This design was run with a modified .lib file in place of the original IHP SG13G2 PDK's. Gate delays, capacitances and power were changed (see the excerpt below), so these are not the results of the original IHP SG13G2. The PDK's .lef, .gds and wire RC files are unchanged.

==> src/rtl/temp_disp_pkg.sv <==
// Shared types, digit codes and segment patterns for the temperature display.
// Provides the FSM state enum, 4-bit digit code type and seg_decode().
package temp_disp_pkg;

   typedef enum logic [1:0] {
      IDLE    = 2'd0,
      CAPTURE = 2'd1,
      SHIFT   = 2'd2,
      DONE    = 2'd3
   } disp_state_t;

   typedef logic [3:0] digit_t;

   localparam digit_t DIG_BLANK = 4'hA;
   localparam digit_t DIG_MINUS = 4'hB;

   localparam logic [6:0] SEG_BLANK = 7'h7F;
   localparam logic [6:0] SEG_MINUS = 7'b0111111;

   localparam int SHIFT_CYCLES = 14;

   // Active-low pattern, bit 0 = segment a ... bit 6 = segment g.
   function automatic logic [6:0] seg_decode(input digit_t d);
      logic [6:0] s;
      unique case (d)
         4'd0:      s = 7'h40;
         4'd1:      s = 7'h79;
         4'd2:      s = 7'h24;
         4'd3:      s = 7'h30;
         4'd4:      s = 7'h19;
         4'd5:      s = 7'h12;
         4'd6:      s = 7'h02;
         4'd7:      s = 7'h78;
         4'd8:      s = 7'h00;
         4'd9:      s = 7'h10;
         DIG_MINUS: s = SEG_MINUS;
         default:   s = SEG_BLANK;
      endcase
      return s;
   endfunction

endpackage

==> src/rtl/bcd_dabble.sv <==
// Sequential double-dabble: 14-bit binary magnitude to four BCD nibbles.
// Ports: clk, rst_n, start_i (loads mag_i), mag_i[13:0], bcd_o[15:0], done_o.
module bcd_dabble
   import temp_disp_pkg::*;
(
   input  logic        clk,
   input  logic        rst_n,
   input  logic        start_i,
   input  logic [13:0] mag_i,
   output logic [15:0] bcd_o,
   output logic        done_o
);

   logic [29:0] sr_q, sr_d;
   logic [3:0]  cnt_q, cnt_d;
   logic        run_q, run_d;
   logic [15:0] bcd_adj;
   logic        last;

   assign last = run_q && (cnt_q == 4'(SHIFT_CYCLES - 1));

   always_comb begin
      bcd_adj = sr_q[29:14];
      for (int i = 0; i < 4; i++) begin
         if (sr_q[14 + i*4 +: 4] >= 4'd5)
            bcd_adj[i*4 +: 4] = sr_q[14 + i*4 +: 4] + 4'd3;
      end
   end

   always_comb begin
      sr_d  = sr_q;
      cnt_d = cnt_q;
      run_d = run_q;
      if (start_i) begin
         sr_d  = {16'h0000, mag_i};
         cnt_d = 4'd0;
         run_d = 1'b1;
      end else if (run_q) begin
         sr_d  = {bcd_adj[14:0], sr_q[13:0], 1'b0};
         cnt_d = cnt_q + 4'd1;
         run_d = !last;
      end
   end

   always_ff @(posedge clk or negedge rst_n) begin
      if (!rst_n) begin
         sr_q  <= '0;
         cnt_q <= '0;
         run_q <= 1'b0;
      end else begin
         sr_q  <= sr_d;
         cnt_q <= cnt_d;
         run_q <= run_d;
      end
   end

   assign bcd_o  = sr_q[29:14];
   assign done_o = last;

endmodule

==> src/rtl/temp_seg_display.sv <==
// Shows the selected signed temperature on a 4-digit active-low 7-seg display.
// Ports: clk, rst_n, c_in, f_in, unit_sel in; seg, dp, an, busy out.
module temp_seg_display
   import temp_disp_pkg::*;
#(
   parameter int UPDATE_DIV  = 1_000_000,
   parameter int REFRESH_DIV = 100_000
) (
   input  logic        clk,
   input  logic        rst_n,
   input  logic [15:0] c_in,
   input  logic [15:0] f_in,
   input  logic        unit_sel,
   output logic [6:0]  seg,
   output logic        dp,
   output logic [3:0]  an,
   output logic        busy
);

   localparam int UW = $clog2(UPDATE_DIV);
   localparam int RW = $clog2(REFRESH_DIV);

   disp_state_t state_q, state_d;

   logic [UW-1:0] upd_q, upd_d;
   logic [RW-1:0] ref_q, ref_d;
   logic          upd_wrap, ref_wrap;
   logic [1:0]    idx_q, idx_d;

   logic          neg_q, neg_d;
   logic          ovf_q, ovf_d;

   logic [15:0]   v;
   logic [16:0]   mag;
   logic [3:0][3:0] bcd;
   logic          dab_done;

   digit_t [3:0]  dig_q, dig_d, fmt;
   logic [1:0]    msd;

   logic [6:0]    seg_q, seg_d;
   logic [3:0]    an_q, an_d;

   // ---- counters ----
   assign upd_wrap = (upd_q == UW'(UPDATE_DIV - 1));
   assign ref_wrap = (ref_q == RW'(REFRESH_DIV - 1));

   always_comb begin
      upd_d = upd_wrap ? '0 : upd_q + UW'(1);
      ref_d = ref_wrap ? '0 : ref_q + RW'(1);
      idx_d = idx_q + {1'b0, ref_wrap};
   end

   // ---- capture ----
   assign v   = unit_sel ? f_in : c_in;
   // 17 bits so that |-32768| is representable and flagged as overflow.
   assign mag = v[15] ? ({1'b0, ~v} + 17'd1) : {1'b0, v};

   bcd_dabble u_dabble (
      .clk     (clk),
      .rst_n   (rst_n),
      .start_i (state_q == CAPTURE),
      .mag_i   (mag[13:0]),
      .bcd_o   (bcd),
      .done_o  (dab_done)
   );

   // ---- FSM ----
   always_comb begin
      state_d = state_q;
      neg_d   = neg_q;
      ovf_d   = ovf_q;
      unique case (state_q)
         IDLE:    if (upd_wrap) state_d = CAPTURE;
         CAPTURE: begin
            state_d = SHIFT;
            neg_d   = v[15];
            ovf_d   = (mag > 17'd9999) || (v[15] && mag > 17'd999);
         end
         SHIFT:   if (dab_done) state_d = DONE;
         DONE:    state_d = IDLE;
         default: state_d = IDLE;
      endcase
   end

   // ---- formatter ----
   always_comb begin
      msd = 2'd0;
      for (int i = 1; i < 4; i++) begin
         if (bcd[i] != 4'd0) msd = 2'(i);
      end
      for (int i = 0; i < 4; i++) begin
         if (ovf_q)
            fmt[i] = DIG_MINUS;
         else if (i > int'(msd))
            fmt[i] = (neg_q && i == int'(msd) + 1) ? DIG_MINUS : DIG_BLANK;
         else
            fmt[i] = bcd[i];
      end
   end

   // Digits, anode and cathodes are all taken from next-state values so a
   // digit update coinciding with a scan step is visible at once.
   always_comb begin
      dig_d = dig_q;
      if (state_q == DONE) dig_d = fmt;
      an_d  = ~(4'b0001 << idx_d);
      seg_d = seg_decode(dig_d[idx_d]);
   end

   always_ff @(posedge clk or negedge rst_n) begin
      if (!rst_n) begin
         state_q <= IDLE;
         upd_q   <= '0;
         ref_q   <= '0;
         idx_q   <= 2'd0;
         neg_q   <= 1'b0;
         ovf_q   <= 1'b0;
         dig_q   <= {4{DIG_BLANK}};
         seg_q   <= SEG_BLANK;
         an_q    <= 4'b1111;
      end else begin
         state_q <= state_d;
         upd_q   <= upd_d;
         ref_q   <= ref_d;
         idx_q   <= idx_d;
         neg_q   <= neg_d;
         ovf_q   <= ovf_d;
         dig_q   <= dig_d;
         seg_q   <= seg_d;
         an_q    <= an_d;
      end
   end

   assign seg  = seg_q;
   assign an   = an_q;
   assign dp   = 1'b1;
   assign busy = (state_q != IDLE);

endmodule

==> config.mk <==
export PLATFORM = ihp-sg13g2
export DESIGN_NAME = temp_seg_display
export DESIGN_NICKNAME = d
export VERILOG_FILES = /design/src/rtl/temp_disp_pkg.sv /design/src/rtl/bcd_dabble.sv /design/src/rtl/temp_seg_display.sv
export SDC_FILE = /design/constraint.sdc
export NUM_CORES = 1
export LEC_CHECK = 0
export ABC_AREA = 1
export BUFFER_PORTS_ARGS = -buffer_cell sg13g2_buf_2
export CORE_MARGIN = 22
export CORE_UTILIZATION = 30
export CTS_BUF_LIST = sg13g2_buf_2
export CTS_CLUSTER_SIZE = 6
export DETAILED_ROUTE_END_ITERATION = 7
export LIB_FILES = /design/modified/sg13g2_stdcell_typ_1p20V_25C.lib
export PLACE_DENSITY = 0.49
export SETUP_SLACK_MARGIN = 0.15
export SYNTH_ARGS = -nofsm -noshare
export SYNTH_HDL_FRONTEND = slang
export SYNTH_SLANG_ARGS = --single-unit
==> constraint.sdc <==
create_clock -name clk -period 3.4 [get_ports clk]
set_input_delay 0.68 -clock clk [delete_from_list [all_inputs] [get_ports clk]]
set_output_delay 0.68 -clock clk [all_outputs]
set_load 0.01 [all_outputs]
==> ihp-sg13g2_excerpts/config.mk <==
# Excerpt of ihp-sg13g2/config.mk
# A value set with ?= is a default, which the design's own settings replace.
export DONT_USE_CELLS += \
sg13g2_lgcp_1 \
sg13g2_sighold \
sg13g2_slgcp_1 \
sg13g2_dfrbp_2
export IO_PLACER_V ?= Metal2
export IO_PLACER_H ?= Metal3
export MIN_ROUTING_LAYER    ?= Metal2
export MAX_ROUTING_LAYER    ?= Metal5
==> ihp-sg13g2_excerpts/tech.lef <==
# Excerpt of ihp-sg13g2/lef/sg13g2_tech.lef
LAYER Metal1
  TYPE ROUTING ;
  DIRECTION HORIZONTAL ;
  PITCH 0.42 ;
  WIDTH 0.16 ;
END Metal1
LAYER Metal2
  TYPE ROUTING ;
  DIRECTION VERTICAL ;
  PITCH 0.48 ;
  WIDTH 0.20 ;
END Metal2
LAYER Metal3
  TYPE ROUTING ;
  DIRECTION HORIZONTAL ;
  PITCH 0.42 ;
  WIDTH 0.20 ;
END Metal3
LAYER Metal4
  TYPE ROUTING ;
  DIRECTION VERTICAL ;
  PITCH 0.48 ;
  WIDTH 0.20 ;
END Metal4
LAYER Metal5
  TYPE ROUTING ;
  DIRECTION HORIZONTAL ;
  PITCH 0.42 ;
  WIDTH 0.20 ;
END Metal5
# Excerpt of ihp-sg13g2/lef/sg13g2_stdcell.lef
SITE CoreSite
  CLASS CORE ;
  SIZE 0.48 BY 3.78 ;
END CoreSite
==> ihp-sg13g2_excerpts/setRC.tcl <==
# Excerpt of ihp-sg13g2/setRC.tcl
# kohm/um and pF/um, for estimates until the routed wires are extracted.
set_layer_rc -layer Metal2 -resistance 2.53519E-03 -capacitance 1.69121E-04
set_layer_rc -layer Metal3 -resistance 1.54329E-03 -capacitance 1.82832E-04
set_layer_rc -layer Metal4 -resistance 6.31424E-04 -capacitance 1.66454E-04
set_layer_rc -layer Metal5 -resistance 6.84051E-04 -capacitance 8.57431E-05
set_wire_rc -signal -resistance 2.07259E-03 -capacitance 1.73072E-04
set_wire_rc -clock -resistance 2.48603E-03 -capacitance 1.44812E-04
==> ihp-sg13g2_excerpts/modified/cells.lib <==
/* modified .lib (not the original values) */
/* Excerpt of the modified library that the flow read. Cells: for some kinds of gate, the type with
   the most total area after synthesis of the first run. Some cells of the worst setup path after
   synthesis of the first run are included. Delay tables are given for some arcs of that path, cut
   to the rows and columns near its slews and loads. Of an arc's conditions, only those that set its
   delay on the path are kept. Further tables are examples, with their first few index points only.
   Everything else is left out. */
/* /design/modified/sg13g2_stdcell_typ_1p20V_25C.lib (modified) */
library (sg13g2_stdcell_typ_1p20V_25C) {
  delay_model : table_lookup;
  capacitive_load_unit (1,pf);
  leakage_power_unit : "1pW";
  time_unit : "1ns";
  voltage_unit : "1V";
  nom_voltage : 1.2;
  power_lut_template (POWER_7x7ds1) {
    variable_1 : input_transition_time;
    variable_2 : total_output_net_capacitance;
  }
  lu_table_template (TIMING_DELAY_7x7ds1) {
    variable_1 : input_net_transition;
    variable_2 : total_output_net_capacitance;
  }
  power_lut_template (passive_POWER_7x1ds1) {
    variable_1 : input_transition_time;
  }
  cell (sg13g2_a21oi_2) {
    area : 14.5152;
    pin (Y) {
      direction : "output";
      function : "!((A1*A2)+B1)";
      timing () {
        related_pin : "B1";
        timing_sense : negative_unate;
        timing_type : combinational;
        when : "(A1 * !A2)";
        cell_rise (TIMING_DELAY_7x7ds1) {
          index_1 ("0.0186, 0.0966");
          index_2 ("0.001, 0.0468");
          values ( \
            "0.0341693, 0.150618", \
            "0.0561462, 0.180569" \
          );
        }
      }
    }
    pin (A1) {
      direction : "input";
      capacitance : 0.00528987;
    }
    pin (A2) {
      direction : "input";
      capacitance : 0.00553305;
    }
    pin (B1) {
      direction : "input";
      capacitance : 0.0051325;
    }
  }
  cell (sg13g2_a22oi_1) {
    area : 10.8486;
    cell_leakage_power : 93.0396;
    pin (Y) {
      direction : "output";
      function : "!((A1*A2)+(B1*B2))";
    }
    pin (A1) {
      direction : "input";
      capacitance : 0.00282429;
    }
    pin (A2) {
      direction : "input";
      capacitance : 0.00281708;
    }
    pin (B1) {
      direction : "input";
      capacitance : 0.00276446;
    }
    pin (B2) {
      direction : "input";
      capacitance : 0.002744;
    }
  }
  cell (sg13g2_and2_1) {
    area : 9.072;
    cell_leakage_power : 78.4377;
    pin (X) {
      direction : "output";
      function : "(A*B)";
      timing () {
        related_pin : "A";
        timing_sense : positive_unate;
        timing_type : combinational;
        cell_rise (TIMING_DELAY_7x7ds1) {
          index_1 ("0.0186, 0.0966");
          index_2 ("0.001, 0.0234");
          values ( \
            "0.0576788, 0.117521", \
            "0.0856839, 0.146373" \
          );
        }
      }
    }
    pin (A) {
      direction : "input";
      capacitance : 0.0020849;
    }
    pin (B) {
      direction : "input";
      capacitance : 0.00207962;
    }
  }
  cell (sg13g2_buf_16) {
    area : 45.36;
    pin (X) {
      direction : "output";
      function : "A";
      timing () {
        related_pin : "A";
        timing_sense : positive_unate;
        timing_type : combinational;
        cell_rise (TIMING_DELAY_7x7ds1) {
          index_1 ("0.0186, 0.0966");
          index_2 ("0.001, 0.3744");
          values ( \
            "0.0794768, 0.184518", \
            "0.132926, 0.239662" \
          );
        }
      }
    }
    pin (A) {
      direction : "input";
      capacitance : 0.0148334;
    }
  }
  cell (sg13g2_buf_8) {
    area : 23.5872;
    cell_leakage_power : 318.637;
    pin (X) {
      direction : "output";
      function : "A";
      timing () {
        related_pin : "A";
        timing_sense : positive_unate;
        timing_type : combinational;
        cell_rise (TIMING_DELAY_7x7ds1) {
          index_1 ("0.0186, 0.0966, 0.174");
          index_2 ("0.001, 0.1872");
          values ( \
            "0.079336, 0.18277", \
            "0.133023, 0.238127", \
            "0.167952, 0.275844" \
          );
        }
      }
    }
    pin (A) {
      direction : "input";
      capacitance : 0.00745223;
    }
  }
  cell (sg13g2_dfrbpq_1) {
    area : 48.9888;
    cell_leakage_power : 199.101;
    pin (Q) {
      direction : "output";
      function : "IQ";
      timing () {
        related_pin : "CLK";
        timing_sense : non_unate;
        timing_type : rising_edge;
        cell_rise (TIMING_DELAY_7x7ds1) {
          index_1 ("0.0186, 0.0966, 0.174");
          index_2 ("0.001, 0.0234, 0.039");
          values ( \
            "0.221963, 0.31461, 0.376118", \
            "0.275314, 0.368777, 0.43045", \
            "0.311764, 0.405055, 0.466713" \
          );
        }
      }
    }
    pin (CLK) {
      direction : "input";
      capacitance : 0.0034621;
      internal_power () {
        rise_power (passive_POWER_7x1ds1) {
          index_1 ("0.0186, 0.0966");
          values ( \
            "0.00850604, 0.00820859" \
          );
        }
      }
    }
    pin (D) {
      direction : "input";
      capacitance : 0.00177452;
    }
    pin (RESET_B) {
      direction : "input";
      capacitance : 0.00635832;
    }
    ff (IQ,IQN) {
      clear : "RESET_B'";
      clocked_on : "CLK";
      next_state : "D";
    }
  }
  cell (sg13g2_inv_1) {
    area : 5.4432;
    cell_leakage_power : 37.8019;
    pin (Y) {
      direction : "output";
      function : "!(A)";
      timing () {
        related_pin : "A";
        timing_sense : negative_unate;
        timing_type : combinational;
        cell_rise (TIMING_DELAY_7x7ds1) {
          index_1 ("0.0186, 0.0966");
          index_2 ("0.001, 0.0234, 0.039");
          values ( \
            "0.0197421, 0.081501, 0.123012", \
            "0.0382401, 0.122284, 0.165448" \
          );
        }
      }
    }
    pin (A) {
      direction : "input";
      capacitance : 0.00358431;
    }
  }
  cell (sg13g2_mux2_1) {
    area : 18.144;
    cell_leakage_power : 174.901;
    pin (X) {
      direction : "output";
      function : "(!S*A0)+(S*A1)";
      timing () {
        related_pin : "A0";
        timing_sense : positive_unate;
        timing_type : combinational;
        cell_rise (TIMING_DELAY_7x7ds1) {
          index_1 ("0.0186, 0.0966");
          index_2 ("0.001, 0.0234");
          values ( \
            "0.0730967, 0.138437", \
            "0.105955, 0.171603" \
          );
        }
      }
    }
    pin (A0) {
      direction : "input";
      capacitance : 0.00314202;
    }
    pin (A1) {
      direction : "input";
      capacitance : 0.00325961;
    }
    pin (S) {
      direction : "input";
      capacitance : 0.00570685;
    }
  }
  cell (sg13g2_nand2_1) {
    area : 7.2576;
    cell_leakage_power : 28.436;
    pin (Y) {
      direction : "output";
      function : "!(A*B)";
      internal_power () {
        related_pin : "B";
        rise_power (POWER_7x7ds1) {
          index_1 ("0.0186, 0.0966");
          index_2 ("0.001, 0.0234");
          values ( \
            "0.00210997, 0.00226955", \
            "0.00194495, 0.00212231" \
          );
        }
      }
    }
    pin (A) {
      direction : "input";
      capacitance : 0.00279935;
    }
    pin (B) {
      direction : "input";
      capacitance : 0.00288878;
    }
  }
  cell (sg13g2_nand4_1) {
    area : 10.8864;
    pin (Y) {
      direction : "output";
      function : "!(A*B*C*D)";
      timing () {
        related_pin : "B";
        timing_sense : negative_unate;
        timing_type : combinational;
        cell_fall (TIMING_DELAY_7x7ds1) {
          index_1 ("0.0186, 0.0966");
          index_2 ("0.001, 0.0234");
          values ( \
            "0.0747844, 0.261658", \
            "0.10196, 0.295286" \
          );
        }
      }
    }
    pin (A) {
      direction : "input";
      capacitance : 0.0027849;
    }
    pin (B) {
      direction : "input";
      capacitance : 0.00292003;
    }
    pin (C) {
      direction : "input";
      capacitance : 0.0029382;
    }
    pin (D) {
      direction : "input";
      capacitance : 0.00290936;
    }
  }
  cell (sg13g2_nor2_1) {
    area : 7.2576;
    cell_leakage_power : 34.8279;
    pin (Y) {
      direction : "output";
      function : "!(A+B)";
      internal_power () {
        related_pin : "B";
        rise_power (POWER_7x7ds1) {
          index_1 ("0.0186, 0.0966, 0.174");
          index_2 ("0.001, 0.0234");
          values ( \
            "0.00182498, 0.00216632", \
            "0.00175682, 0.00195938", \
            "0.00188272, 0.00194131" \
          );
        }
      }
    }
    pin (A) {
      direction : "input";
      capacitance : 0.00337515;
    }
    pin (B) {
      direction : "input";
      capacitance : 0.00324016;
    }
  }
  cell (sg13g2_nor2b_1) {
    area : 9.072;
    pin (Y) {
      direction : "output";
      function : "!(A+!B_N)";
      timing () {
        related_pin : "A";
        timing_sense : negative_unate;
        timing_type : combinational;
        cell_fall (TIMING_DELAY_7x7ds1) {
          index_1 ("0.0186, 0.0966, 0.174");
          index_2 ("0.001, 0.0234");
          values ( \
            "0.020553, 0.0692897", \
            "0.0404944, 0.112601", \
            "0.0512124, 0.144901" \
          );
        }
      }
    }
    pin (A) {
      direction : "input";
      capacitance : 0.00324506;
    }
    pin (B_N) {
      direction : "input";
      capacitance : 0.00251518;
    }
  }
  cell (sg13g2_o21ai_1) {
    area : 9.072;
    cell_leakage_power : 67.1192;
    pin (Y) {
      direction : "output";
      function : "!((A1+A2)*B1)";
      timing () {
        related_pin : "A2";
        timing_sense : negative_unate;
        timing_type : combinational;
        cell_rise (TIMING_DELAY_7x7ds1) {
          index_1 ("0.0186, 0.0966, 0.174");
          index_2 ("0.001, 0.0234, 0.039");
          values ( \
            "0.0561444, 0.207709, 0.310787", \
            "0.0843815, 0.241912, 0.345327", \
            "0.1042, 0.275323, 0.379159" \
          );
        }
      }
    }
    pin (A1) {
      direction : "input";
      capacitance : 0.00414701;
    }
    pin (A2) {
      direction : "input";
      capacitance : 0.00410894;
    }
    pin (B1) {
      direction : "input";
      capacitance : 0.00394784;
    }
  }
  cell (sg13g2_tiehi) {
    area : 7.2576;
    cell_leakage_power : 26.7104;
    pin (L_HI) {
      direction : "output";
      function : "1";
    }
  }
  cell (sg13g2_xnor2_1) {
    area : 14.5152;
    cell_leakage_power : 85.6975;
    pin (Y) {
      direction : "output";
      function : "!(A^B)";
      timing () {
        related_pin : "A";
        timing_sense : non_unate;
        timing_type : combinational;
        cell_rise (TIMING_DELAY_7x7ds1) {
          index_1 ("0.0186, 0.0966, 0.174");
          index_2 ("0.001, 0.0234, 0.039");
          values ( \
            "0.070171, 0.240475, 0.356488", \
            "0.1057, 0.281972, 0.398454", \
            "0.127771, 0.317813, 0.435301" \
          );
        }
      }
    }
    pin (A) {
      direction : "input";
      capacitance : 0.00702724;
    }
    pin (B) {
      direction : "input";
      capacitance : 0.00636039;
    }
  }
}
The following results are with the modified .lib, not the original.
== After elaboration in Yosys (flattened, before gate mapping) ==
Memories as Yosys holds them, arrays and structs flattened. A register that Yosys moved wholly into a read port is not among the register bits.
Index checks and enable logic that the tools add are counted.

* Add/sub/neg operators: 10
* Order comparisons: 10
* Equality and inequality tests: 11
* Shifts and indexed selects: 1
* Mux-type cells: 33
* Bitwise logic cells: 2
* Reduce and logical (&&, ||, !) cells: 15

{| class="wikitable"
|+ Operators by type and width
! cell !! count
|-
| two-way mux 30 bit || 2
|-
| two-way mux 4 bit || 13
|-
| two-way mux 17 bit || 2
|-
| == test 2 x 32 -> 1 bit (first input constant) || 1
|-
| == test 3 x 32 -> 1 bit (first input constant) || 1
|-
| two-way mux 16 bit || 2
|-
| adder 20 x 1 -> 20 bit (second input constant) || 1
|-
| == test 20 bit (second input constant) || 1
|-
| two-way mux 20 bit || 1
|-
| adder 16 x 1 -> 17 bit (second input constant) || 1
|-
| adder 17 x 1 -> 17 bit (second input constant) || 1
|-
| == test 17 bit (second input constant) || 1
|-
| > comparator 17 x 10 -> 1 bit (second input constant) || 1
|-
| > comparator 17 x 14 -> 1 bit (second input constant) || 1
|-
| greater-or-equal comparator 4 x 3 -> 1 bit (second input constant) || 4
|-
| NOT 16 bit || 1
|-
| adder 4 x 2 -> 4 bit (second input constant) || 3
|-
| nonzero test 4 bit || 3
|-
| binary-select mux 4 bit (select 2 bit) || 1
|-
| two-way mux 2 bit || 4
|-
| case mux 2 bit (4 select lines) || 1
|-
| two-way mux 1 bit || 6
|-
| logical AND 1 bit || 5
|-
| adder 4 x 1 -> 4 bit (second input constant) || 1
|-
| other kinds (20) || 24
|}

* Register bits after elaboration: 98
* Bits in read-only memories: 112
* Bits of input ports: 35
* Output and inout bits: 13
* Word-level logic and storage cells: 97
* Memories kept: 1

{| class="wikitable"
|+ Memory list
! name !! depth !! width !! read ports !! clocked after memory_dff !! wr ports !! line !! text
|-
| (name not given) || 16 || 7 || 1 || 1 || 0 || temp_disp_pkg.sv:25 || <nowiki>unique case (d)</nowiki>
|}

== Depth between registers and ports, before layout ==
Gate-level depths: netlist of the first run.

* Depth in word-level cells: 13
* Gate-level depth with buffers: 20
* Depth with buffers taken out: 20

== Hierarchy ==
A second synthesis of the first run with hierarchy kept.

* Cell total of the unflattened synthesis: 688
* Area total of the unflattened synthesis: 10157.9 sq um

{| class="wikitable"
|+ By module, submodules not included
! module !! instances !! cells each !! area each (sq um) !! sequential area each (sq um)
|-
| temp_seg_display || 1 || 471 || 6921.5 || 3429.2
|-
| bcd_dabble || 1 || 217 || 3236.4 || 1714.6
|}

== Worst setup path before layout of the first run ==
No wires, ideal clock.

* Path kind: input to register
* Start point: in unit_sel
* End point: reg u_dabble.sr_q[13]
* Library setup time: 187 ps
* Data arrival time: 1963 ps
* Data required time: 3213 ps
* Setup slack: 1251 ps
* Stages: 13
* Buffers on the path: 2
* Cells stage by stage: buf_16 buf_8 nor2b_1 a21oi_2 nand4_1 nor3_2 nand3_1 nor2_2 nand3_1 o21ai_1 nor2_1 nand2b_1 o21ai_1

* Word-level cells in the longest chain between the ends: 5

{| class="wikitable"
|+ Ends and longest elaborated chain
! element !! line !! text
|-
| start: declaration || temp_seg_display.sv:13 || <nowiki>input logic unit_sel,</nowiki>
|-
| two-way mux 16 bit * || temp_seg_display.sv:55 || <nowiki>assign v = unit_sel ? f_in : c_in;</nowiki>
|-
| NOT 16 bit || temp_seg_display.sv:57 || <nowiki>assign mag = v[15] ? ({1'b0, ~v} + 17'd1) : {1'b0, v};</nowiki>
|-
| adder 16 x 1 -> 17 bit || temp_seg_display.sv:57 ||
|-
| two-way mux 17 bit * || temp_seg_display.sv:57 ||
|-
| two-way mux 30 bit * || bcd_dabble.sv:34 || <nowiki>if (start_i) begin</nowiki>
|-
| end signal: assignment || bcd_dabble.sv:51 || <nowiki>sr_q <= sr_d;</nowiki>
|-
| end: declaration || bcd_dabble.sv:14 || <nowiki>logic [29:0] sr_q, sr_d;</nowiki>
|}

Every way passes the cells marked *; elsewhere a longest branch is shown, timed or not.
A chain may end at the register's enable or synchronous reset.

== Final worst setup path of the first run ==
* Start point: reg state_q[1]
* End point: reg seg_q[6], in the netlist seg[6]

* Word-level cells in the longest chain between the ends: 4

{| class="wikitable"
|+ Ends and longest elaborated chain
! element !! line !! text
|-
| start: declaration || temp_seg_display.sv:23 || <nowiki>disp_state_t state_q, state_d;</nowiki>
|-
| start signal: assignment || temp_seg_display.sv:123 || <nowiki>state_q <= state_d;</nowiki>
|-
| == test 2 bit || temp_seg_display.sv:106 || <nowiki>if (state_q == DONE) dig_d = fmt;</nowiki>
|-
| two-way mux 16 bit || temp_seg_display.sv:106 ||
|-
| binary-select mux 4 bit (select 2 bit) || temp_seg_display.sv:108 || <nowiki>seg_d = seg_decode(dig_d[idx_d]);</nowiki>
|-
| two-way mux 4 bit (implied by the code) || temp_seg_display.sv:108 ||
|-
| end: declaration || temp_seg_display.sv:41 || <nowiki>logic [6:0] seg_q, seg_d;</nowiki>
|}

Every way passes these cells. The select of a mux whose other input is x is not followed.

== The excerpt's cells in the synthesized netlist of the first run ==
{| class="wikitable"
|+ Cells by type
! cell !! count !! area (sq um)
|-
| dfrbpq_1 || 105 || 5143.8
|-
| nor2_1 || 88 || 638.7
|-
| nand2_1 || 80 || 580.6
|-
| inv_1 || 102 || 555.2
|-
| o21ai_1 || 43 || 390.1
|-
| a22oi_1 || 29 || 314.6
|-
| xnor2_1 || 12 || 174.2
|-
| buf_8 || 4 || 94.3
|-
| nor2b_1 || 9 || 81.6
|-
| and2_1 || 8 || 72.6
|-
| nand4_1 || 6 || 65.3
|-
| a21oi_2 || 4 || 58.1
|-
| buf_16 || 1 || 45.4
|-
| mux2_1 || 1 || 18.1
|-
| tiehi || 1 || 7.3
|-
| types not in the excerpt (19) || 160 || 1642.0
|-
| total || 653 || 9881.9
|}

== Slew, load and delay along the worst setup path after synthesis of the first run ==
No wires, ideal clock.

* Path kind: input to register
* Input arrival: 0.6800 ns

{| class="wikitable"
|+ Arcs
! cell !! pins !! edge in and out !! input transition (ns) !! fanout !! output load (pF) !! arc delay (ns) !! output arrival (ns)
|-
| buf_16 || A to X || rise to rise || 0.0000 || 9 || 0.0581 || 0.0827 || 0.7627
|-
| buf_8 || A to X || rise to rise || 0.0391 || 10 || 0.0309 || 0.1101 || 0.8728
|-
| nor2b_1 || A to Y || rise to fall || 0.0421 || 1 || 0.0050 || 0.0365 || 0.9094
|-
| a21oi_2 || B1 to Y || fall to rise || 0.0275 || 2 || 0.0101 || 0.0600 || 0.9693
|-
| nand4_1 || B to Y || rise to fall || 0.0583 || 4 || 0.0147 || 0.2047 || 1.1740
|-
| nor3_2 || C to Y || fall to rise || 0.2065 || 2 || 0.0057 || 0.1054 || 1.2794
|-
| nand3_1 || A to Y || rise to fall || 0.0935 || 3 || 0.0116 || 0.1448 || 1.4242
|-
| nor2_2 || B to Y || fall to rise || 0.1323 || 3 || 0.0089 || 0.0828 || 1.5070
|-
| nand3_1 || A to Y || rise to fall || 0.0688 || 3 || 0.0094 || 0.1199 || 1.6268
|-
| o21ai_1 || A2 to Y || fall to rise || 0.1120 || 2 || 0.0062 || 0.1253 || 1.7521
|-
| nor2_1 || B to Y || rise to fall || 0.1042 || 2 || 0.0049 || 0.0546 || 1.8067
|-
| nand2b_1 || A_N to Y || fall to fall || 0.0365 || 1 || 0.0039 || 0.0865 || 1.8932
|-
| o21ai_1 || A2 to Y || fall to rise || 0.0415 || 1 || 0.0018 || 0.0696 || 1.9628
|}

* Data arrival time: 1.9628 ns
* Data required time: 3.2135 ns
* Setup slack: 1.2506 ns

The following results are with the modified .lib, not the original.
==> run metrics, run 1 <==
Tcrit/Tclk final 0.641; CTS tree built; violated checks fanout limit; Critical Path Fanout Max 6; Setup Fix Bufs, Post-CTS 0; sequential area share after synthesis 0.521; effective utilization at floorplan 0.307; initial drt markers 106; unrepaired setup endpoints after global routing false; number of primary I/O pins 48; Core Box Area 32100 um^2; synthesized area divided by synthesized cell count 15.1 um^2; slew at the pin closest to its max-slew limit slightly above 0.5 ns; number of gates resized after cts 0; final global-route overflow total 0; post-synth cell types 34; cell leakage power about 0.63 uW; Mapped Nets 688; number of diodes added for antenna fixing 0; maximum clock frequency between 400 and 500 MHz; total of hold buffers inserted after clock tree synthesis 0; register bit count reported by yosys 105; Die X-Extent 226 um; clock transition at the register clock pins on the worst setup and hold paths after CTS approximately 0.13 ns; first-pass GRT wire length 26800 um; Tapcells 0; number of buffers inserted during clock tree synthesis 17; reported max-cap violation count 0; Crit path arrival time ~2.5 ns; post-route cell area 10500 um^2; Main synth FF type sg13g2_dfrbpq_1; layout overhead on the synthesized area 6.19%; placed cell area roughly 10000 um^2; power per cell area 165 nW/um^2; cell area after technology mapping just under 10000 um^2; worst reg2reg path startpoint state_q[1]$_DFFE_PN0P_; number of buffers between clock root and the deepest sink 2; main area contributors after synthesis sg13g2_dfrbpq_1 (52%), sg13g2_nor2_1 (6.5%), sg13g2_nand2_1 (5.9%), sg13g2_inv_1 (5.6%), sg13g2_o21ai_1 (3.9%); startpoint of the most critical hold path u_dabble.sr_q[13]$_DFFE_PN0P_; most common cell after layout, fill and taps aside sg13g2_inv_1; number of port buffers 46; Total Neg Setup Slack 0 ns; most used cells in the layout excluding fill and tap cells sg13g2_inv_1 (109), sg13g2_dfrbpq_1 (105), sg13g2_nor2_1 (88), sg13g2_nand2_1 (80), sg13g2_buf_2 (63); root buf cell sg13g2_buf_2; number of placement rows 47; number of H-tree levels 4; WL final approximately 16000 um; final hold violation count 0; vias after detailed routing 4228; DIE AREA 50900 um^2; share of cells above drive strength 1 0.142; run status finished with violations; shortest clock period the worst path allows after layout 2.18 ns; die outline height around 230 um; weighted congestion reported at the end of routability-driven placement 0.546; peak ir drop on the vdd network 1.58 mV; number of antenna violations at the first check in global routing 0; number of sinks handled by clock tree synthesis 105; DRC viols 0; number of instances in the synthesized netlist ~650; wire length per cell after detailed routing 21.8 um; CP startpoint state_q[1]$_DFFE_PN0P_; Worst EP required around 3.7 ns; Slew Limit Fails 0; CP Class flop to flop; max-fanout violation count 1; ratio of routed vias to standard cells 5.71; worst clock skew 0.0223 ns; post-detailed-placement half-perimeter wirelength roughly 13000 um; Synthesis Warnings 1; vias in the first global route 4607; nature of the critical path startpoint flop; global-route total usage across every layer 0.0440; router iterations before antenna repair 4; dominant cell type by area after synthesis sg13g2_dfrbpq_1; net count reported at finish a little under 800; headroom to the max-slew limit 0.798; clock latency at the later pin of the worst-skew pair 0.53 ns; min-delay worst type flop to flop; pin count of the biggest net entering global routing 17; top-area cell type share of the netlist area 0.521; final setup fails 0; category of the worst setup path capture point flop; remaining antenna violation count after routing 0
## cell usage after synthesis (6+ instances only)
cell / instances
sg13g2_dfrbpq_1: 105
sg13g2_inv_1: 102
sg13g2_nor2_1: 88
sg13g2_nand2_1: 80
sg13g2_o21ai_1: 43
sg13g2_a22oi_1: 29
sg13g2_a21oi_1: 28
sg13g2_nand2b_1: 21
sg13g2_nand3_1: 20
sg13g2_nor3_1: 15
sg13g2_nand2_2: 14
sg13g2_xnor2_1: 12
sg13g2_buf_1: 11
sg13g2_nor2_2: 11
sg13g2_xor2_1: 10
sg13g2_nor2b_1: 9
sg13g2_and2_1: 8
sg13g2_nand4_1: 6
sg13g2_nor2b_2: 6
## final cells by class
cell class | count | area (um^2)
Fill cell | 2150 | 21700
Sequential cell | 105 | 5140
Multi-Input combinational cell | 422 | 3880
Timing Repair Buffer | 83 | 686
Inverter | 105 | 588
Clock buffer | 17 | 154
Clock inverter | 7 | 38.1
Tie cell | 1 | 7.26
## logic make-up (layout without fill, tap and decap cells)
group                     after synthesis  after routing  share of synthesized area
DFF                                   105            105                      0.521
xor gates and xnor gates               22             22                     0.0323
other                                   1              1                   0.000734
muxes                                   1              1                    0.00184
AOI/OAI and AO/OA                     107            107                      0.107
and+or+nand+nor                       292            292                      0.251
buffers and inverters                 125            212                     0.0865
## final timing paths
check / endpoint / slack (ns) / cells after the start
setup / recovery: seg[6]$_DFF_PN1_ / 1.22 / 16
hold / removal: u_dabble.sr_q[14]$_DFFE_PN0P_ / 0.42 / 2
setup reg to reg: seg[6]$_DFF_PN1_ / 1.22 / 16
hold reg to reg: u_dabble.sr_q[14]$_DFFE_PN0P_ / 0.42 / 2
max in group asynchronous: u_dabble.sr_q[7]$_DFFE_PN0P_ / 1.87 / 4
min in group asynchronous: upd_q[19]$_DFF_PN0_ / 0.53 / 1
## critical path: stages (launching register included)
cell and delay, ns:
sg13g2_dfrbpq_1 0.34, sg13g2_inv_1 0.07, sg13g2_nor2_1 0.13, sg13g2_inv_1 0.10, sg13g2_nor2_2 0.13, sg13g2_inv_1 0.13
sg13g2_buf_1 0.22, sg13g2_nor2_1 0.08, sg13g2_a22oi_1 0.05, sg13g2_inv_1 0.06, sg13g2_nor2_1 0.04, sg13g2_a21oi_1 0.06
sg13g2_nand3_1 0.20, sg13g2_inv_1 0.11, sg13g2_nor2_1 0.07, sg13g2_nor2_2 0.06, sg13g2_xnor2_1 0.13
## metrics by stage
stage / hold WS (ns) / setup WS [ns] / power, uW / std cells / utilization
2_1_floorplan: 0.355 / 1.25 / 1320 / 653 / -
3_3_place_gp: 0.375 / 0.786 / 1370 / 716 / 0.320
3_5_place_dp: 0.377 / 0.706 / 1370 / 716 / 0.320
4_1_cts: 0.422 / 1.18 / 1760 / 740 / 0.326
5_1_grt: 0.382 / 0.955 / 1810 / 740 / 0.326
6_report: 0.419 / 1.22 / 1740 / 740 / 0.326
## report_power, final
| part | internal, uW | switching [uW] |
|---|---|---|
| registers | 1230 | 0.726 |
| logic | 37.8 | 57.3 |
| clock network | 121 | 288 |
| total | 1390 | 346 |
## layer usage
| metal | GRT usage | vias to the layer above | routed length [um] | share of wire |
|---|---|---|---|---|
| Metal5 | 0 | - | 0 | 0 |
| Metal4 | 0 | 0 | 150 | 0.0093 |
| Metal3 | 0.0758 | 29 | 7620 | 0.47 |
| Metal2 | 0.103 | 1871 | 8330 | 0.52 |
| Metal1 | - | 2328 | - | - |
## registers in the layout, summed over array words and instances, names as in the netlist
name	cells
neg_q	1
idx_q	2
u_dabble.run_q	1
seg	7
dig_q	16
u_dabble.cnt_q	4
an	4
ovf_q	1
ref_q	17
upd_q	20
state_q	2
u_dabble.sr_q	30
Power figures use the tool's default switching activity.
==> run 2, diff against run 1 <==
Settings changed: ABC_AREA 1 to 0.
Clock period 3.4 ns to 2.23 ns, I/O delays scaled along.
The following results are with the modified .lib, not the original.
==> run 2 against run 1 <==
Effect of this change: the flow still finishes with violations (fanout limit); total power rose by 53%; final cell count rose by 4.2%; largest cell class unchanged; largest power group unchanged; worst setup slack got worse by 0.98 ns; die area rose by 9.0%.
==> run metrics, run 2 <==
reported max-cap violation count 0 (unchanged); Metal2 Wirelength 10200 um (+22%); Metal4 track demand over resource in global routing 0 (unchanged); number of diodes added for antenna fixing 0 (unchanged); DIE AREA 55400 um^2 (+9.0%); Clk network pwr share 0.237 (about the same); CP Class flop to flop; number of fillers in the final layout 2410 (+12%); run status finished with violations; Core Box Area 36100 um^2 (+12%); Cell Chain, Critical Path inv_1 -> or4_1 -> buf_1 -> nor3_2 -> buf_8 -> a21o_1 -> nand3_1 -> a21o_2 -> nor4_2 -> a221oi_1; Tcrit/Tclk final 0.894 (+0.253); startpoint of the most critical hold path c_in[0]; busiest grt layer Metal2; Worst EP required 2.62 ns (-1.12 ns); router iterations before antenna repair 4 (unchanged); clock transition at the register clock pins on the worst setup and hold paths after CTS 0.13 ns (about the same); routing usage on Metal2 0.115 (+0.0120); power per cell area 228 nW/um^2 (+38%); category of the worst setup path capture point flop; max FFs per register 30 (unchanged); number of primary I/O pins 48 (unchanged); worst clock skew 0.0166 ns (-0.00577 ns); worst reg2reg path startpoint ref_q[15]$_DFF_PN0_; register with the most flip-flops u_dabble.sr_q; Slew Limit Fails 0 (unchanged); DRC viols 0 (unchanged); number of buffers between clock root and the deepest sink 2 (unchanged); cell area after technology mapping 11000 um^2 (+11%); register-to-register path setup slack 0.24 ns (-0.98 ns); maximum clock frequency 501 MHz (+9.3%); post-route cell area 11700 um^2 (+11%); Critical Path Fanout Max 8 (+2); Finished Layout Cells 771 (+4.2%); dominant cell type by area after synthesis sg13g2_dfrbpq_1; Main synth FF type sg13g2_dfrbpq_1; final hold violation count 0 (unchanged); headroom to the max-slew limit 0.850 (+0.0516); ratio of routed vias to standard cells 6.24 (+9.2%); number of sinks handled by clock tree synthesis 105 (unchanged); Metal4 Routed Length 268 um (+79%); final setup fails 0 (unchanged); first-pass GRT wire length 31100 um (+16%); unrepaired setup endpoints after global routing true; end of the worst hold path u_dabble.sr_q[0]$_DFFE_PN0P_; most common cell after layout, fill and taps aside sg13g2_dfrbpq_1; net count reported at finish 801 (+4.0%); amount of wire on Metal3 after detailed routing 9020 um (+18%); CTS tree built; number of H-tree levels 4 (unchanged); weighted congestion reported at the end of routability-driven placement 0.533 (-2.4%); nature of the critical path startpoint flop; Tapcells 0 (unchanged); effective utilization at floorplan 0.304 (-0.00299); final global-route overflow total 0 (unchanged); utilization after layout 0.323 (-0.00311); min-delay worst type input port to flop; number of antenna violations at the first check in global routing 0 (unchanged); sequential area share after synthesis 0.468 (-0.0525); count of cells along the worst hold path 3 (+1); cell leakage power 0.720 uW (+14%); share of cells above drive strength 1 0.139 (-0.00311); die outline height 235 um (+4.4%); Synthesis Warnings 1 (unchanged); post-synth cell types 35 (+2.9%); P_int 2120 uW (+53%); max-fanout violation count 1 (unchanged); Crit path arrival time 2.38 ns (-0.14 ns); most used cells in the layout excluding fill and tap cells sg13g2_dfrbpq_1 (90), sg13g2_buf_1 (78), sg13g2_buf_2 (70), sg13g2_nand2_1 (60), sg13g2_nor2_1 (52); peak ir drop on the vdd network 3.35 mV (+110%); post-detailed-placement half-perimeter wirelength 14500 um (+13%); largest registers u_dabble.sr_q x30, upd_q x20, ref_q x17; global-route total usage across every layer 0.0477 (+0.00370); Worst path max stage delay 0.33 ns (about the same); main area contributors after synthesis sg13g2_dfrbpq_1 (47%), sg13g2_mux2_1 (4.6%), sg13g2_xnor2_1 (4.2%), sg13g2_o21ai_1 (4.1%), sg13g2_nand2_1 (4.0%); clock latency at the later pin of the worst-skew pair 0.53 ns (about the same); part of the power in combinational logic 0.058 (+0.003); Register-to-Register Path Depth 10 (-6); global routing Metal3 resource utilization 0.0797 (+0.00384); slew at the pin closest to its max-slew limit 0.376 ns (-0.129 ns); number of port buffers 46 (unchanged); placed cell area 11200 um^2 (+8.6%); net switching power figure 536 uW (+55%); synthesized area divided by synthesized cell count 16.2 um^2 (+7.0%); share of total power consumed by net switching 0.201 (+0.00211); remaining antenna violation count after routing 0 (unchanged); number of instances in the synthesized netlist 679 (+4.0%); Cell Count Post-Placement 721 (+0.70%); layout overhead on the synthesized area 6.21% (about the same); root buf cell sg13g2_buf_2; WL final 19500 um (+21%); violated checks fanout limit; worst reg2reg path endpoint seg[3]$_DFF_PN1_; pin count of the biggest net entering global routing 17 (unchanged); top-area cell type share of the netlist area 0.468 (-0.0525); Critical-path top delay cell sg13g2_dfrbpq_2; final total power 2660 uW (+53%); number of buffers inserted during clock tree synthesis 17 (unchanged); initial drt markers 240 (+130%); vias in the first global route 4940 (+7.2%); count leader, synth sg13g2_dfrbpq_1; number of placement rows 50 (+6.4%); Mapped Nets 714 (+3.8%); leading post-synthesis cells by instance count sg13g2_dfrbpq_1 (105), sg13g2_nand2_1 (60), sg13g2_nor2_1 (53); wire length per cell after detailed routing 25.2 um (+16%); Die X-Extent 235 um (+4.4%); part of the power in registers 0.705 (-0.005); shortest clock period the worst path allows after layout 1.99 ns (-0.186 ns); vias after detailed routing 4812 (+14%); Total Neg Setup Slack 0 ns (unchanged); register bit count reported by yosys 105 (unchanged)
## run 2: worst max path at each step
| stage | startpoint | end | slack [ns] | depth (start not counted) |
|---|---|---|---|---|
| 2_1_floorplan | unit_sel | u_dabble.sr_q[13]$_DFFE_PN0P_ | 0.29 | 10 |
| 5_1_grt | ref_q[15]$_DFF_PN0_ | seg[1]$_DFF_PN1_ | 0.12 | 9 |
| 3_3_place_gp | ref_q[10]$_DFF_PN0_ | seg[3]$_DFF_PN1_ | 0.22 | 9 |
| 6_report | ref_q[15]$_DFF_PN0_ | seg[3]$_DFF_PN1_ | 0.24 | 10 |
| 3_5_place_dp | ref_q[10]$_DFF_PN0_ | seg[3]$_DFF_PN1_ | 0.18 | 9 |
| 4_1_cts | ref_q[10]$_DFF_PN0_ | seg[3]$_DFF_PN1_ | 0.17 | 9 |
## run 2: critical path: cells and delay by family (launching register included)
kind / cells / cell delay [ns]
buf+inv: 3 / 0.39
flops: 1 / 0.33
simple gates: 4 / 0.81
compound gates: 3 / 0.32
## run 2: power groups by stage
stage,sequential (uW),combinational [uW],clock [uW]
global placement,1930,154,0
detailed placement,1930,155,0
floorplan,1940,74.5,0
finish,1880,154,629
global route,1880,172,737
CTS,1870,156,666
## run 2: kinds of logic after synthesis
family	count (synthesis)	synth area share
muxes	28	0.0462
other	1	0.000660
xor gates and xnor gates	55	0.0726
AOI/OAI and AO/OA	128	0.116
DFF	105	0.468
and+or+nand+nor	261	0.217
buffers and inverters	101	0.0796
## run 2: stage by stage
step | setup slack [ns] | hold WS [ns]
finish | 0.236 | 0.224
global route | 0.120 | 0.121
global placement | 0.223 | 0.369
floorplan | 0.288 | 0.354
CTS | 0.173 | 0.182
detailed placement | 0.184 | 0.374
## run 2: final cells by class
type                       count  area, um^2  share of cell area
clock inverter                 7        38.1             0.00326
inverter                      36         196              0.0168
tie                            1        7.26            0.000622
sequential                   105        5170               0.443
clock buffer                  17         154              0.0132
timing repair buffer         133        1090              0.0937
multi-input combinational    472        5010               0.429
## run 2: repair_timing
action	4_1_cts	5_1_grt
setup buffers	0	26
hold buffers	0	0
pin swaps	1	13
endpoints found under the setup margin	2	11
resized for setup	1	28
## run 2: layer usage
layer,up-vias,part of all wire
Metal1,2552,-
Metal2,2202,0.52
Metal3,58,0.46
Metal4,0,0.014
Metal5,-,0
==> run 3, diff against run 2 <==
Settings changed: CORE_ASPECT_RATIO set to 1.4.
The following results are with the modified .lib, not the original.
==> run 3 against run 2 <==
Effect of this change: the flow still finishes with violations (fanout limit); non-clock buffer count fell by 16; critical path depth fell by 1; global-route usage fell by 0.21 points; via count rose by 0.54%; fmax rose by 0.49%; core utilization fell by 0.39 points; clock skew rose by 0.0030 ns; largest cell class unchanged; design area fell by 1.6%; register-to-register slack barely moved; flip-flop and latch count did not move.
==> run metrics, run 3 (synthesized netlist as in run 2, its figures left out) <==
run status finished with violations; violated checks fanout limit; remaining antenna violation count after routing 0 (unchanged); largest registers u_dabble.sr_q x30, upd_q x20, ref_q x17; pin count of the biggest net entering global routing 17 (unchanged); Metal2 Wirelength 10100 um (-0.77%); number of primary I/O pins 48 (unchanged); initial drt markers 269 (+12%); router iterations before antenna repair 4 (unchanged); Slew Limit Fails 0 (unchanged); post-detailed-placement half-perimeter wirelength 14500 um (-0.39%); clock latency at the later pin of the worst-skew pair 0.53 ns (about the same); sequential cell area 5170 um^2 (about the same); layout overhead on the synthesized area 4.54%; number of buffers between clock root and the deepest sink 2 (unchanged); unrepaired setup endpoints after global routing false; peak ir drop on the vdd network 1.79 mV (-47%); first-pass GRT wire length 30300 um (-2.5%); number of diodes added for antenna fixing 0 (unchanged); worst clock skew 0.0196 ns (+0.00300 ns); share of cells above drive strength 1 0.131 (-0.00765); net count reported at finish 785 (-2.0%); hold slack 0.210 ns (-0.0136 ns); cell family contributing the most delay on the critical path simple AND/OR/NAND/NOR gates; post-route worst setup slack 0.245 ns (+0.00967 ns); reported max-cap violation count 0 (unchanged); Total Neg Setup Slack 0 ns (unchanged); most common cell after layout, fill and taps aside sg13g2_dfrbpq_1; clock transition at the register clock pins on the worst setup and hold paths after CTS 0.13 ns (about the same); category of the worst setup path capture point flop; DRC viols 0 (unchanged); final setup fails 0 (unchanged); pre-CTS WS 0.165 ns (-0.0195 ns); root buf cell sg13g2_buf_2; number of buffers inserted during clock tree synthesis 17 (unchanged); Cell Count Post-Placement 722 (+0.14%); effective utilization at floorplan 0.306 (+0.00117); total of hold buffers inserted after clock tree synthesis 0 (unchanged); power per cell area 231 nW/um^2 (+1.3%); Worst path max stage delay 0.35 ns (+0.02 ns); number of H-tree levels 4 (unchanged); min-delay worst type input port to flop; global-route total usage across every layer 0.0455 (-0.00210); shortest clock period the worst path allows after layout 1.98 ns (-0.00967 ns); register with the most flip-flops u_dabble.sr_q; Tapcells 0 (unchanged); max-fanout violation count 1 (unchanged); headroom to the max-slew limit 0.836 (-0.0139); number of fillers in the final layout 2418 (+0.33%); weighted congestion reported at the end of routability-driven placement 0.534 (+0.15%); Critical-path top delay cell sg13g2_dfrbpq_1; cell leakage power 0.720 uW (about the same); Metal4 Routed Length 631 um (+140%); Worst EP required 2.57 ns (-0.05 ns); Finished Layout Cells 755 (-2.1%); number of sinks handled by clock tree synthesis 105 (unchanged); vias after detailed routing 4838 (+0.54%); CP Class flop to flop; wire length per cell after detailed routing 24.7 um (-2.3%); die outline height 270 um (+15%); nature of the critical path startpoint flop; final hold violation count 0 (unchanged); Critical Path Fanout Max 5 (-3); amount of wire on Metal3 after detailed routing 7890 um (-12%); Core Box Area 36000 um^2 (-0.38%); most used cells in the layout excluding fill and tap cells sg13g2_dfrbpq_1 (92), sg13g2_buf_2 (72), sg13g2_buf_1 (62), sg13g2_nand2_1 (60), sg13g2_nor2_1 (53); number of placement rows 59 (+18%); WL final 18600 um (-4.3%); number of port buffers 46 (unchanged); slew at the pin closest to its max-slew limit 0.411 ns (+0.0347 ns); number of antenna violations at the first check in global routing 0 (unchanged); Tcrit/Tclk final 0.890 (-0.00433); vias in the first global route 4982 (+0.85%); ratio of routed vias to standard cells 6.41 (+2.7%); CTS tree built; area of the multi-input gates 4980 um^2 (-0.69%); Crit path arrival time 2.33 ns (-0.05 ns); max FFs per register 30 (unchanged); buffers and inverters on the worst path 1 (-2); final global-route overflow total 0 (unchanged); DIE AREA 55700 um^2 (+0.43%); Cell Chain, Critical Path and4_1 -> nand2_2 -> or3_2 -> buf_2 -> nor3_1 -> nor4_2 -> and2_1 -> xnor2_1 -> a221oi_1; Die X-Extent 206 um (-13%); maximum clock frequency 504 MHz (+0.49%)
==> run 3: timing repair <==
action	CTS	global route
endpoints found under the setup margin	4	11
setup buffers	3	6
hold endpoints to repair	0	0
resized for setup	2	16
cloned	0	0
pin swaps	1	3
==> run 3: final timing paths <==
kind,cells after the start,from,slack (ns),to
worst max-delay path,9,ref_q[2]$_DFF_PN0_,0.25,seg[3]$_DFF_PN1_
worst min-delay path,3,c_in[0],0.21,u_dabble.sr_q[0]$_DFFE_PN0P_
worst max register to register,9,ref_q[2]$_DFF_PN0_,0.25,seg[3]$_DFF_PN1_
worst min register to register,1,ref_q[0]$_DFF_PN0_,0.41,ref_q[0]$_DFF_PN0_
max in group asynchronous,3,rst_n,1.24,state_q[1]$_DFFE_PN0P_
min in group asynchronous,1,rst_n,0.27,ref_q[11]$_DFF_PN0_
==> run 3: report_power, final <==
part	switching (uW)	total (uW)	internal [uW]
sequential	0	1880	1880
combinational	87.6	151	63.2
clock	441	626	184
total	529	2650	2120
==> run 3: routing by layer <==
metal	track usage	up-vias	share of wire
Metal5	0	-	0
Metal4	0	0	0.034
Metal3	0.0682	104	0.42
Metal2	0.120	2213	0.54
Metal1	-	2521	-
==> run 3: worst register-to-register path: cells and delay by family (launching register included) <==
kind / cells / stage delay, ns
buffers and inverters: 1 / 0.18
XOR/XNOR: 1 / 0.15
AND/OR/NAND/NOR: 6 / 1.03
AO/OA/AOI/OAI: 1 / 0.11
flip-flops: 1 / 0.35
==> run 3: final cells by class <==
type                            instances  share of cell area
Inverter                               36              0.0171
Clock inverter                          7             0.00332
Sequential cell                       105               0.450
Clock buffer                           17              0.0134
Multi-Input combinational cell        472               0.433
Timing Repair Buffer                  117              0.0826
Tie cell                                1            0.000632
==> run 3: through the flow <==
stage	total power, uW	area (um^2)	util
2_1_floorplan	2010	11000	-
3_3_place_gp	2080	11200	0.311
3_5_place_dp	2090	11200	0.311
4_1_cts	2690	11400	0.317
5_1_grt	2770	11500	0.319
6_report	2650	11500	0.319
